<file path="config.mk">
export PLATFORM = ihp-sg13g2
export DESIGN_NAME = comb_eval_arbiter
export DESIGN_NICKNAME = d
export VERILOG_FILES = /design/src/rtl/comb_eval_pkg.sv /design/src/rtl/comb_eval_arbiter_rr_arb2.sv /design/src/rtl/comb_eval_arbiter.sv
export SDC_FILE = /design/constraint.sdc
export NUM_CORES = 1
export LEC_CHECK = 0
export ABC_AREA = 1
export BUFFER_PORTS_ARGS = -buffer_cell sg13g2_buf_2
export CAP_MARGIN = 25
export CORE_ASPECT_RATIO = 1.2
export CORE_MARGIN = 20
export CORE_UTILIZATION = 40
export DETAILED_ROUTE_END_ITERATION = 16
export HOLD_SLACK_MARGIN = 0.08
export PLACE_DENSITY = 0.66
export SLEW_MARGIN = 0
export SYNTH_ARGS = -nofsm -noshare
export SYNTH_HDL_FRONTEND = slang
export SYNTH_HIERARCHICAL = 1
export SYNTH_SLANG_ARGS = --single-unit
</file>
<file path="constraint.sdc">
create_clock -name clk -period 3.3 [get_ports clk]
set_input_delay 0.495 -clock clk [delete_from_list [all_inputs] [get_ports clk]]
set_output_delay 0.495 -clock clk [all_outputs]
set_load 0.02 [all_outputs]
</file>
<file path="src/rtl/comb_eval_pkg.sv">
// Shared types and widths for the combinational-core evaluation sequencer.
package comb_eval_pkg;

  localparam int CORE_IN_W  = 14;
  localparam int CORE_OUT_W = 8;

  typedef enum logic [1:0] {
    ST_IDLE   = 2'd0,
    ST_SETTLE = 2'd1,
    ST_RESP   = 2'd2
  } eval_state_t;

endpackage

</file>
<file path="src/rtl/comb_eval_arbiter_rr_arb2.sv">
// Two-way round-robin grant: on contention the requester that did not win last time wins.
module rr_arb2 (
  input  logic [1:0] valid,
  input  logic       last_grant,
  output logic [1:0] grant
);

  always_comb begin
    grant = 2'b00;
    case (valid)
      2'b01:   grant = 2'b01;
      2'b10:   grant = 2'b10;
      2'b11:   grant = last_grant ? 2'b01 : 2'b10;
      default: grant = 2'b00;
    endcase
  end

endmodule

</file>
<file path="src/rtl/comb_eval_arbiter.sv">
// Shares one combinational netlist core between two requesters: arbitrate, drive, settle,
// capture the core outputs and return them tagged with the requester id.
module comb_eval_arbiter
  import comb_eval_pkg::*;
#(
  parameter int IN_W   = CORE_IN_W,
  parameter int OUT_W  = CORE_OUT_W,
  parameter int SETTLE = 2
) (
  input  logic             clk,
  input  logic             rst_n,
  input  logic             req0_valid,
  output logic             req0_ready,
  input  logic [IN_W-1:0]  req0_vec,
  input  logic             req1_valid,
  output logic             req1_ready,
  input  logic [IN_W-1:0]  req1_vec,
  output logic [IN_W-1:0]  core_in,
  input  logic [OUT_W-1:0] core_out,
  output logic             rsp_valid,
  input  logic             rsp_ready,
  output logic             rsp_id,
  output logic [OUT_W-1:0] rsp_data,
  output logic             busy,
  output logic [15:0]      done0_cnt,
  output logic [15:0]      done1_cnt
);

  if (SETTLE < 1 || SETTLE > 255) begin : g_settle_chk
    $fatal(1, "comb_eval_arbiter: SETTLE must be within 1..255");
  end

  localparam logic [7:0] SETTLE_LD = 8'(SETTLE);

  eval_state_t      state_q;
  logic [7:0]       cnt_q;
  logic             last_grant_q;
  logic [IN_W-1:0]  core_in_q;
  logic [OUT_W-1:0] rsp_data_q;
  logic             rsp_id_q;
  logic             busy_q;
  logic [15:0]      done0_q;
  logic [15:0]      done1_q;
  logic [1:0]       grant;
  logic             in_idle;

  rr_arb2 u_arb (
    .valid      ({req1_valid, req0_valid}),
    .last_grant (last_grant_q),
    .grant      (grant)
  );

  assign in_idle    = (state_q == ST_IDLE);
  assign req0_ready = in_idle & grant[0];
  assign req1_ready = in_idle & grant[1];

  always_ff @(posedge clk or negedge rst_n) begin
    if (!rst_n) begin
      state_q      <= ST_IDLE;
      cnt_q        <= 8'd0;
      last_grant_q <= 1'b1;
      core_in_q    <= '0;
      rsp_data_q   <= '0;
      rsp_id_q     <= 1'b0;
      busy_q       <= 1'b0;
      done0_q      <= 16'd0;
      done1_q      <= 16'd0;
    end else begin
      case (state_q)
        ST_IDLE: begin
          if (|grant) begin
            core_in_q    <= grant[1] ? req1_vec : req0_vec;
            rsp_id_q     <= grant[1];
            last_grant_q <= grant[1];
            cnt_q        <= SETTLE_LD;
            state_q      <= ST_SETTLE;
            busy_q       <= 1'b1;
          end
        end
        ST_SETTLE: begin
          cnt_q <= cnt_q - 8'd1;
          // cnt_q == 1 marks edge T+SETTLE after acceptance
          if (cnt_q == 8'd1) begin
            rsp_data_q <= core_out;
            state_q    <= ST_RESP;
          end
        end
        ST_RESP: begin
          if (rsp_ready) begin
            state_q <= ST_IDLE;
            busy_q  <= 1'b0;
            if (rsp_id_q) done1_q <= done1_q + 16'd1;
            else          done0_q <= done0_q + 16'd1;
          end
        end
        default: begin
          state_q <= ST_IDLE;
          busy_q  <= 1'b0;
        end
      endcase
    end
  end

  assign core_in   = core_in_q;
  assign rsp_valid = (state_q == ST_RESP);
  assign rsp_id    = rsp_id_q;
  assign rsp_data  = rsp_data_q;
  assign busy      = busy_q;
  assign done0_cnt = done0_q;
  assign done1_cnt = done1_q;

endmodule

</file>
<file path="ihp-sg13g2_excerpts/config.mk">
# From ihp-sg13g2/config.mk (excerpt)
# A value set with ?= is a default, which the design's own settings replace.
export DONT_USE_CELLS += \
sg13g2_lgcp_1 \
sg13g2_sighold \
sg13g2_slgcp_1 \
sg13g2_dfrbp_2
export IO_PLACER_V ?= Metal2
export IO_PLACER_H ?= Metal3
export MIN_ROUTING_LAYER    ?= Metal2
export MAX_ROUTING_LAYER    ?= Metal5
</file>
<file path="ihp-sg13g2_excerpts/tech.lef">
# From ihp-sg13g2/lef/sg13g2_tech.lef (excerpt)
LAYER Metal2
  TYPE ROUTING ;
  DIRECTION VERTICAL ;
  PITCH 0.48 ;
  WIDTH 0.20 ;
END Metal2
LAYER Metal3
  TYPE ROUTING ;
  DIRECTION HORIZONTAL ;
  PITCH 0.42 ;
  WIDTH 0.20 ;
END Metal3
LAYER Metal4
  TYPE ROUTING ;
  DIRECTION VERTICAL ;
  PITCH 0.48 ;
  WIDTH 0.20 ;
END Metal4
LAYER Metal5
  TYPE ROUTING ;
  DIRECTION HORIZONTAL ;
  PITCH 0.42 ;
  WIDTH 0.20 ;
END Metal5
# From ihp-sg13g2/lef/sg13g2_stdcell.lef (excerpt)
SITE CoreSite
  CLASS CORE ;
  SIZE 0.48 BY 3.78 ;
END CoreSite
</file>
<file path="ihp-sg13g2_excerpts/setRC.tcl">
# From ihp-sg13g2/setRC.tcl (excerpt)
# kohm/um and pF/um, for estimates until the routed wires are extracted.
set_layer_rc -layer Metal2 -resistance 2.53519E-03 -capacitance 1.69121E-04
set_layer_rc -layer Metal3 -resistance 1.54329E-03 -capacitance 1.82832E-04
set_layer_rc -layer Metal4 -resistance 6.31424E-04 -capacitance 1.66454E-04
set_layer_rc -layer Metal5 -resistance 6.84051E-04 -capacitance 8.57431E-05
set_wire_rc -signal -resistance 2.07259E-03 -capacitance 1.73072E-04
set_wire_rc -clock -resistance 2.48603E-03 -capacitance 1.44812E-04
</file>
<file path="ihp-sg13g2_excerpts/cells.lib">
/* An excerpt, not the whole library; the values are those that the flow read. Cells: for some kinds
   of gate, the type with the most total area after synthesis of run 1. It also covers part of the
   worst setup path after layout of run 1. Delay tables are given for some arcs of that path, cut to
   the rows and columns near its slews and loads. The other tables are samples, cut to their first
   index points. Everything else is left out. */
/* ihp-sg13g2/lib/sg13g2_stdcell_typ_1p20V_25C.lib */
library (sg13g2_stdcell_typ_1p20V_25C) {
  delay_model : table_lookup;
  capacitive_load_unit (1,pf);
  leakage_power_unit : "1pW";
  time_unit : "1ns";
  voltage_unit : "1V";
  nom_temperature : 25;
  nom_voltage : 1.2;
  operating_conditions (sg13g2_stdcell_typ_1p20V_25C) {
    process : 1;
    temperature : 25;
    voltage : 1.2;
  }
  lu_table_template (TIMING_DELAY_7x7ds1) {
    variable_1 : input_net_transition;
    variable_2 : total_output_net_capacitance;
  }
  power_lut_template (passive_POWER_7x1ds1) {
    variable_1 : input_transition_time;
  }
  cell (sg13g2_dfrbpq_1) {
    area : 48.9888;
    cell_leakage_power : 510.516;
    pin (Q) {
      direction : "output";
      function : "IQ";
      timing () {
        related_pin : "CLK";
        timing_sense : non_unate;
        timing_type : rising_edge;
        cell_rise (TIMING_DELAY_7x7ds1) {
          index_1 ("0.0186, 0.0966");
          index_2 ("0.001, 0.0234, 0.039");
          values ( \
            "0.156312, 0.221556, 0.264872", \
            "0.193883, 0.259702, 0.303134" \
          );
        }
      }
    }
    pin (CLK) {
      direction : "input";
      capacitance : 0.00276968;
      internal_power () {
        rise_power (passive_POWER_7x1ds1) {
          index_1 ("0.0186, 0.0966");
          values ( \
            "0.0110468, 0.0106605" \
          );
        }
      }
    }
    pin (D) {
      direction : "input";
      capacitance : 0.00141962;
    }
    pin (RESET_B) {
      direction : "input";
      capacitance : 0.00508666;
    }
    ff (IQ,IQN) {
      clear : "RESET_B'";
      clocked_on : "CLK";
      next_state : "D";
    }
  }
  cell (sg13g2_nand2_1) {
    area : 7.2576;
    cell_leakage_power : 81.2456;
    pin (Y) {
      direction : "output";
      function : "!(A*B)";
      timing () {
        related_pin : "A";
        timing_sense : negative_unate;
        timing_type : combinational;
        cell_rise (TIMING_DELAY_7x7ds1) {
          index_1 ("0.0186, 0.0966");
          index_2 ("0.001, 0.0234");
          values ( \
            "0.022718, 0.0868603", \
            "0.0437056, 0.129513" \
          );
        }
      }
    }
    pin (A) {
      direction : "input";
      capacitance : 0.00288593;
    }
    pin (B) {
      direction : "input";
      capacitance : 0.00297812;
    }
  }
  cell (sg13g2_nand4_1) {
    area : 10.8864;
    pin (Y) {
      direction : "output";
      function : "!(A*B*C*D)";
      timing () {
        related_pin : "A";
        timing_sense : negative_unate;
        timing_type : combinational;
        cell_fall (TIMING_DELAY_7x7ds1) {
          index_1 ("0.0966, 0.174, 0.3294");
          index_2 ("0.001, 0.0234");
          values ( \
            "0.0832838, 0.269501", \
            "0.101703, 0.302745", \
            "0.128065, 0.362824" \
          );
        }
      }
    }
    pin (A) {
      direction : "input";
      capacitance : 0.00287103;
    }
    pin (B) {
      direction : "input";
      capacitance : 0.00301034;
    }
    pin (C) {
      direction : "input";
      capacitance : 0.00302907;
    }
    pin (D) {
      direction : "input";
      capacitance : 0.00299934;
    }
  }
  cell (sg13g2_nor3_2) {
    area : 16.3296;
    pin (Y) {
      direction : "output";
      function : "!(A+B+C)";
      timing () {
        related_pin : "B";
        timing_sense : negative_unate;
        timing_type : combinational;
        cell_rise (TIMING_DELAY_7x7ds1) {
          index_1 ("0.174, 0.3294, 0.6408");
          index_2 ("0.001, 0.0468, 0.078");
          values ( \
            "0.103805, 0.324675, 0.46273", \
            "0.121817, 0.374676, 0.516109", \
            "0.144463, 0.459076, 0.61494" \
          );
        }
      }
    }
    pin (A) {
      direction : "input";
      capacitance : 0.00575969;
    }
    pin (B) {
      direction : "input";
      capacitance : 0.0057518;
    }
    pin (C) {
      direction : "input";
      capacitance : 0.00557185;
    }
  }
  cell (sg13g2_nor4_2) {
    area : 21.7728;
    pin (Y) {
      direction : "output";
      function : "!(A+B+C+D)";
      timing () {
        related_pin : "D";
        timing_sense : negative_unate;
        timing_type : combinational;
        cell_rise (TIMING_DELAY_7x7ds1) {
          index_1 ("0.174, 0.3294");
          index_2 ("0.001, 0.0468, 0.078");
          values ( \
            "0.10441, 0.392836, 0.578081", \
            "0.129409, 0.45039, 0.636735" \
          );
        }
      }
    }
    pin (A) {
      direction : "input";
      capacitance : 0.00575888;
    }
    pin (B) {
      direction : "input";
      capacitance : 0.00571716;
    }
    pin (C) {
      direction : "input";
      capacitance : 0.00567206;
    }
    pin (D) {
      direction : "input";
      capacitance : 0.00553397;
    }
  }
  cell (sg13g2_xnor2_1) {
    area : 14.5152;
    cell_leakage_power : 194.767;
    pin (Y) {
      direction : "output";
      function : "!(A^B)";
    }
    pin (A) {
      direction : "input";
      capacitance : 0.00562179;
    }
    pin (B) {
      direction : "input";
      capacitance : 0.00508831;
    }
  }
}
</file>
# Use of the excerpt's cells after synthesis of run 1
# synth_cells_by_type
cell_type,n,area_um2
dfrbpq_1,67,3282.2
nand2_1,36,261.3
xnor2_1,17,246.8
nor3_2,4,65.3
nand4_1,2,21.8
nor4_2,1,21.8
types not in the excerpt (18),160,1431.3
total,287,5330.4

# Slew, load and delay along the final worst setup path of run 1
# With extracted wires. A load is pins plus wire; the timer also models wire resistance, so a delay can differ from the table's value at that load.
# layout_launch
path_kind,flip-flop to flip-flop
launch_clock_arrival_ns,0.3304
# layout_arcs
cell_type,pins,edges,input_wire_delay_ns,in_slew_ns,fanout,load_pF,cell_delay_ns
dfrbpq_1,CLK->Q,rise->rise,0.0000,0.0328,5,0.0201,0.2186
nor2b_1,B_N->Y,rise->rise,0.0002,0.0888,3,0.0126,0.1700
nand3_1,A->Y,rise->fall,0.0001,0.1269,6,0.0366,0.3102
nor3_2,B->Y,fall->rise,0.0011,0.3180,3,0.0157,0.2006
nand4_1,A->Y,rise->fall,0.0002,0.1585,4,0.0217,0.2807
nor4_2,D->Y,fall->rise,0.0003,0.2736,3,0.0150,0.2148
nand2_1,A->Y,rise->fall,0.0002,0.2053,1,0.0048,0.0932
nand2_1,A->Y,fall->rise,0.0000,0.0685,1,0.0039,0.0463
nand2_1,A->Y,rise->fall,0.0000,0.0362,1,0.0030,0.0440
# layout_path_end
t_arrival_ns,1.9109
t_required_ns,3.5146
slack_ns,1.6036

==> metrics.md, run 1 <==
| Metric | Value |
|---|---|
| Combinational power share | `20.9%` |
| Top post-synthesis cells by area | `dfrbpq_1 62%, nand2_1 4.9%, xnor2_1 4.6%` |
| Psw | `633 µW` |
| Antenna Cells | `0` |
| Vias post-DR | `between 2,000 and 2,500` |
| Core Box Area | `12,700 µm²` |
| Fin crit share | `about 51%` |
| Total GRT Usage | `under 10%` |
| Syn. warnings | `4` |
| Internal power | `1990 µW` |
| Largest net degree at the start of global routing | `17` |
| Worst clock skew | `between 0.005 and 0.006 ns` |
| Slew Viols, Final | `0` |
| Placement Rows | `32` |
| Die extent in x | `145 µm` |
| Reg-to-Reg Start | `state_q[1]$_DFFE_PN0P_` |
| Synthesized area per cell | `18.6 µm²` |
| Resized cells post-CTS | `0` |
| Post-synthesis sequential area ratio | `roughly three fifths` |
| CP Max Fanout | `6` |
| Pwr dens | `388 nW/µm²` |
| Final nets | `approximately 460` |
| Peak Freq | `between 500 and 600 MHz` |
| CP arrival | `between 1.5 and 2 ns` |
| Hold Path Depth | `1` |
| H-tree level count | `4` |
| Total CTS buffers | `17` |
| Clock Sinks | `67` |
| First-pass DRT Iterations | `4` |
| Pleak | `approximately 0.4 µW` |
| Most Crowded Layer GR | `Metal2` |
| Top cells by count, synth | `67 x dfrbpq_1, 37 x inv_1, 36 x nand2_1` |
| DR iter-0 viols | `52` |
| DIE HEIGHT | `around 170 µm` |
| Setup TNS | `0 ns` |
| Crit. Startpoint | `state_q[1]$_DFFE_PN0P_` |
| First-pass GRT wire length | `15,800 µm` |
| Root buf cell | `buf_4` |
| Final Hold Fails | `0` |
| CP Class | `flip-flop to flip-flop` |
| Clk slew on worst S/H paths | `~0.030 ns` |
| Sw Ratio | `24.1%` |
| Max-fanout violation count | `1` |
| Synthesized netlist cell count | `between 200 and 300` |
| PortBufs | `a little under 100` |
| Initial core utilization | `between 40% and 50%` |
| DP Area | `approximately 6300 µm²` |
| Grt ovf | `0` |
| RD Place Congestion | `just under 0.6` |
| Hold buffer count at CTS | `0` |
| FF-to-FF path depth | `8` |
| Cell variety after synth | `24` |
| Max Cap Viol | `0` |
| Total Wirelength | `around 10,000 µm` |
| Placed Instances | `396` |
| Tap cells | `0` |
| Design area | `about 6800 µm²` |
| Flops & latches, synth | `67` |
| I/O pin cnt | `100` |
| Outcome | `complete, but fails checks` |
| Final Non-Filler Cells | `426` |
| CTS tree | `built` |
| Area Overhead vs Synth | `26.9%` |
| Final min period | `~1.7 ns` |
| FF-to-FF End | `done1_cnt[14]$_DFFE_PN0P_` |
| GR Layer Usage Metal4 | `0%` |
| Slew @ Worst Pin | `between 0.3 and 0.4 ns` |
| Final Power | `approximately 2600 µW` |
| Slew HR | `just under 90%` |
| Syn nets | `between 300 and 400` |
| Critical Path End Type | `flip-flop` |
| Flop pwr share | `55.8%` |
| Worst Setup EP | `done1_cnt[14]$_DFFE_PN0P_` |
| Vias in the first global route | `2,510` |
| R2r setup slk | `roughly 1.6 ns` |
| RSZ-0062 raised after global routing | `no` |
| Count leader, synth | `dfrbpq_1` |
| Initial antenna violation count | `0` |
| GR Util Metal2 | `about an eighth` |
| Final HPWL DP | `between 8000 and 9000 µm` |
| Setup Viol. Count Final | `0` |
| Yosys top cell area share | `about three fifths` |
| Die area | `24,200 µm²` |
| Final ANT Viol Nets | `0` |
| Synth Flop Type | `dfrbpq_1` |
| DRC viols | `0` |
| Yosys top cell by area | `dfrbpq_1` |
| CP Data Required Time | `around 3.5 ns` |
| CTS max path bufs | `2` |
| # Post-CTS Setup Buffers | `0` |
| Worst-Skew Late Latency | `0.33 ns` |
| Routed wire length per instance | `around 23 µm` |
| CP Launch Type | `flip-flop` |
| Hold WS | `around 0.28 ns` |
| Grt Metal3 use | `a little over a tenth` |
| Vias per Instance | `about 5.3` |
| Synthesized cell area | `approximately 5300 µm²` |
| Power share of the clock group | `between 20% and 30%` |
| Hold crit path type | `flip-flop to flip-flop` |
| Failing checks | `max-fanout violations` |
| Layout cell share with drive strength beyond 1 | `a little under 30%` |
| VDD IR-drop max | `6.01 mV` |
[flip-flops by register name (all words and copies together), names as in the netlist]
name          count
core_in          14
state_q           2
last_grant_q      1
rsp_id            1
rsp_data          8
cnt_q             8
busy              1
done0_cnt        16
done1_cnt        16
[worst min-delay path by stage]
stage	to	from	slack [ns]
after floorplan	cnt_q[4]$_DFFE_PN0P_	cnt_q[4]$_DFFE_PN0P_	0.27
after global placement	done1_cnt[15]$_DFFE_PN0P_	done1_cnt[15]$_DFFE_PN0P_	0.27
after detailed placement	done1_cnt[15]$_DFFE_PN0P_	done1_cnt[15]$_DFFE_PN0P_	0.27
after CTS	done1_cnt[15]$_DFFE_PN0P_	done1_cnt[15]$_DFFE_PN0P_	0.28
after global routing	done1_cnt[15]$_DFFE_PN0P_	done1_cnt[15]$_DFFE_PN0P_	0.30
final	done1_cnt[15]$_DFFE_PN0P_	done1_cnt[15]$_DFFE_PN0P_	0.28
[power by group through the flow]
stage / clock network (µW) / registers (µW) / logic, µW
CTS: 624 / 1470 / 559
global route: 651 / 1480 / 611
detailed placement: 0 / 1480 / 561
finish: 612 / 1470 / 549
global placement: 0 / 1470 / 553
floorplan: 0 / 1550 / 253
[kinds of logic (layout without fill, tap and decap cells)]
kind of cell | count (synthesis) | in the layout | synth area share (%)
xor gates and xnor gates | 25 | 25 | 6.81
buffers and inverters | 43 | 182 | 4.73
and+or+nand+nor | 103 | 103 | 16.7
AOI/OAI and AO/OA | 41 | 41 | 7.42
muxes | 8 | 8 | 2.72
DFF | 67 | 67 | 61.6
[layout make-up]
cell class | instances | area, µm²
flip-flops and latches | 67 | 3280
clock inverters | 13 | 70.8
inverters | 39 | 223
fillers | 722 | 5950
multi-input cells | 177 | 1800
clock buffers | 17 | 392
repair buffers | 113 | 1000
[critical path, stage by stage (launching register included)]
cell      delay [ns]
dfrbpq_1        0.22
nor2b_1         0.17
nand3_1         0.31
nor3_2          0.20
nand4_1         0.28
nor4_2          0.21
nand2_1         0.09
nand2_1         0.05
nand2_1         0.04
[cells in the final DEF (no fill, tap or decap), types with 4 or more instances in the layout]
cell type and n:
a21oi_1 10, a22oi_1 7, buf_1 14, buf_2 99
buf_8 16, dfrbpq_1 67, inv_1 50, mux2_1 8
nand2_1 36, nand2b_1 4, nand3_1 17, nor2_1 20
nor2b_1 8, nor3_1 5, nor3_2 4, o21ai_1 21
xnor2_1 17, xor2_1 8
[routing by layer]
metal   routed length, µm  part of all wire [%]
Metal5                  0                     0
Metal4                 59                  0.59
Metal3               5020                    50
Metal2               4930                    49
[metrics by stage]
stage | utilization [%] | setup WS (ns)
6_report | 53.2 | 1.60
5_1_grt | 53.2 | 1.39
4_1_cts | 53.2 | 1.60
3_5_place_dp | 49.6 | 1.36
3_3_place_gp | 49.6 | 1.41
2_1_floorplan | - | 1.60
No activity file was read; power rests on OpenSTA's default activity.
==> run 2, diff against run 1 <==
--- a/config.mk
+++ b/config.mk
@@ -13,7 +13,7 @@
 export CORE_UTILIZATION = 40
 export DETAILED_ROUTE_END_ITERATION = 16
 export HOLD_SLACK_MARGIN = 0.08
-export PLACE_DENSITY = 0.66
+export PLACE_DENSITY = 0.68
 export SLEW_MARGIN = 0
 export SYNTH_ARGS = -nofsm -noshare
 export SYNTH_HDL_FRONTEND = slang
==> constraint.sdc (replaced) <==
create_clock -name clk -period 1.5 [get_ports clk]
set_input_delay 0.225 -clock clk [delete_from_list [all_inputs] [get_ports clk]]
set_output_delay 0.225 -clock clk [all_outputs]
set_load 0.02 [all_outputs]
==> run 2 against run 1 <==
  * The flow still finishes with violations (max-fanout violations)
  * Total power is 120% higher
  * Cell count is 9.4% higher
  * Critical path depth is 2 lower
==> metrics.md, run 2 (synthesis gave the netlist of run 1 again) <==
| Metric | Value |
|---|---|
| Setup TNS | `0 ns` |
| Final Hold Fails | `0` |
| CP arrival | `~1.2 ns` |
| Initial antenna violation count | `0` |
| Peak Freq | `slightly above 700 MHz` |
| Initial core utilization | `41.9%` |
| CP Data Required Time | `between 1 and 1.5 ns` |
| Final min period | `1.40 ns` |
| Final ANT Viol Nets | `0` |
| Area Overhead vs Synth | `36.8%` |
| Internal power | `4430 µW` |
| Final nets | `roughly 500` |
| Slew Viols, Final | `0` |
| Final HPWL DP | `8230 µm` |
| Die area | `around 24,000 µm²` |
| Critical Path End Type | `output pin` |
| H-tree level count | `4` |
| Total Wirelength | `around 11,000 µm` |
| Setup Viol. Count Final | `0` |
| Vias post-DR | `2,378` |
| Final core occ | `a little under three fifths` |
| Most frequent cells in the layout | `103 x buf_2, 66 x dfrbpq_1, 49 x inv_1` |
| CP Class | `flip-flop to output pin` |
| Fin crit share | `93.3%` |
| Final Power | `around 5800 µW` |
| Pleak | `roughly 0.39 µW` |
| Routed wire length per instance | `between 20 and 25 µm` |
| Worst clock skew | `approximately 0.0037 ns` |
| Pwr dens | `~800 nW/µm²` |
| VDD IR-drop max | `~9 mV` |
| Layout cell share with drive strength beyond 1 | `29.0%` |
| First-pass GRT wire length | `roughly 17,000 µm` |
| Power share of the clock group | `22.9%` |
| Outcome | `complete, but fails checks` |
| Flop pwr share | `a little under three fifths` |
| Most common cell after layout, fill and taps aside | `buf_2` |
| PortBufs | `a little under 100` |
| I/O pin cnt | `100` |
| Tap cells | `0` |
| Metal4 WL | `127 µm` |
| Psw | `between 1000 and 1500 µW` |
| Die extent in x | `about 150 µm` |
| Worst-Skew Late Latency | `0.33 ns` |
| First-pass DRT Iterations | `4` |
| Wire length on Metal2 | `~5800 µm` |
| DR iter-0 viols | `98` |
| CP Launch Type | `flip-flop` |
| Placement Rows | `32` |
| CTS tree | `built` |
| Root buf cell | `buf_4` |
| RSZ-0062 raised after global routing | `yes` |
| Hold WS | `roughly 0.097 ns` |
| Sw Ratio | `between 20% and 30%` |
| Max Cap Viol | `0` |
| Grt ovf | `0` |
| Combinational power share | `a little over a fifth` |
| DRC viols | `0` |
| Slew @ Worst Pin | `about 0.23 ns` |
| RD Place Congestion | `around 0.57` |
| Failing checks | `max-fanout violations` |
| Clock Sinks | `between 60 and 70` |
| Largest net degree at the start of global routing | `17` |
| Clk slew on worst S/H paths | `about 0.030 ns` |
| Metal3 WL | `4940 µm` |
| Total GRT Usage | `under 10%` |
| Design area | `7290 µm²` |
| Total CTS buffers | `17` |
| Hold crit path type | `input port to flip-flop` |
| Slew HR | `between 90% and 100%` |
| DP Area | `approximately 6400 µm²` |
| CP Max Fanout | `8` |
| Max-fanout violation count | `1` |
| Vias in the first global route | `approximately 2,500` |
| Vias per Instance | `approximately 5.1` |
| CTS max path bufs | `2` |
| Antenna Cells | `0` |
| Core Box Area | `12,700 µm²` |
| DIE HEIGHT | `about 170 µm` |
## run 2: path summary, 6_finish.rpt
path,start,end,slack [ns],cells after the start
max,last_grant_q$_DFFE_PN1P_,req1_ready,0.10,6
min,req0_vec[11],core_in[11]$_DFFE_PN0P_,0.1,3
max reg2reg,done1_cnt[2]$_DFFE_PN0P_,done1_cnt[14]$_DFFE_PN0P_,0.13,10
min reg2reg,done1_cnt[15]$_DFFE_PN0P_,done1_cnt[15]$_DFFE_PN0P_,0.28,1
max in group asynchronous,rst_n,done1_cnt[11]$_DFFE_PN0P_,0.91,3
min in group asynchronous,rst_n,done0_cnt[15]$_DFFE_PN0P_,0.14,1
## run 2: worst max-delay path, stage by stage (launching register included)
cell      delay, ns
dfrbpq_1       0.19
inv_1          0.05
a21oi_1        0.14
inv_2          0.08
nor2_2         0.12
buf_2          0.15
buf_2          0.12
## run 2: routing by layer
metal / GRT usage, % / part of all wire, %
Metal2: 15.6 / 53
Metal3: 9.82 / 45
Metal4: 0 / 1.2
Metal5: 0 / 0
## run 2: through the flow
step | setup slack, ns | cells
finish | 0.101 | 466
global placement | 0.131 | 408
global route | -0.0238 | 466
floorplan | 0.00780 | 287
CTS | 0.0204 | 457
detailed placement | 0.0976 | 408
## run 2: final cells by class
cell class	instances	area, µm²
clock buffer	17	392
clock inverter	13	70.8
sequential	67	3280
timing repair buffer	153	1510
fill	697	5420
multi-input combinational	177	1810
inverter	39	225
## run 2: timing repair
| action | CTS | global route |
|---|---|---|
| setup endpoints to repair | 1 | 4 |
| resized for setup | 1 | 4 |
| setup buffers | 0 | 5 |
| hold buffers | 19 | 4 |
| hold endpoints to repair | 14 | 3 |
| pin swaps | 0 | 4 |
## run 2: power by group through the flow
stage	sequential [µW]	clock, µW	combinational [µW]
floorplan	3410	0	559
CTS	3230	1370	1280
global route	3270	1450	1410
detailed placement	3250	0	1250
finish	3230	1340	1270
global placement	3240	0	1230
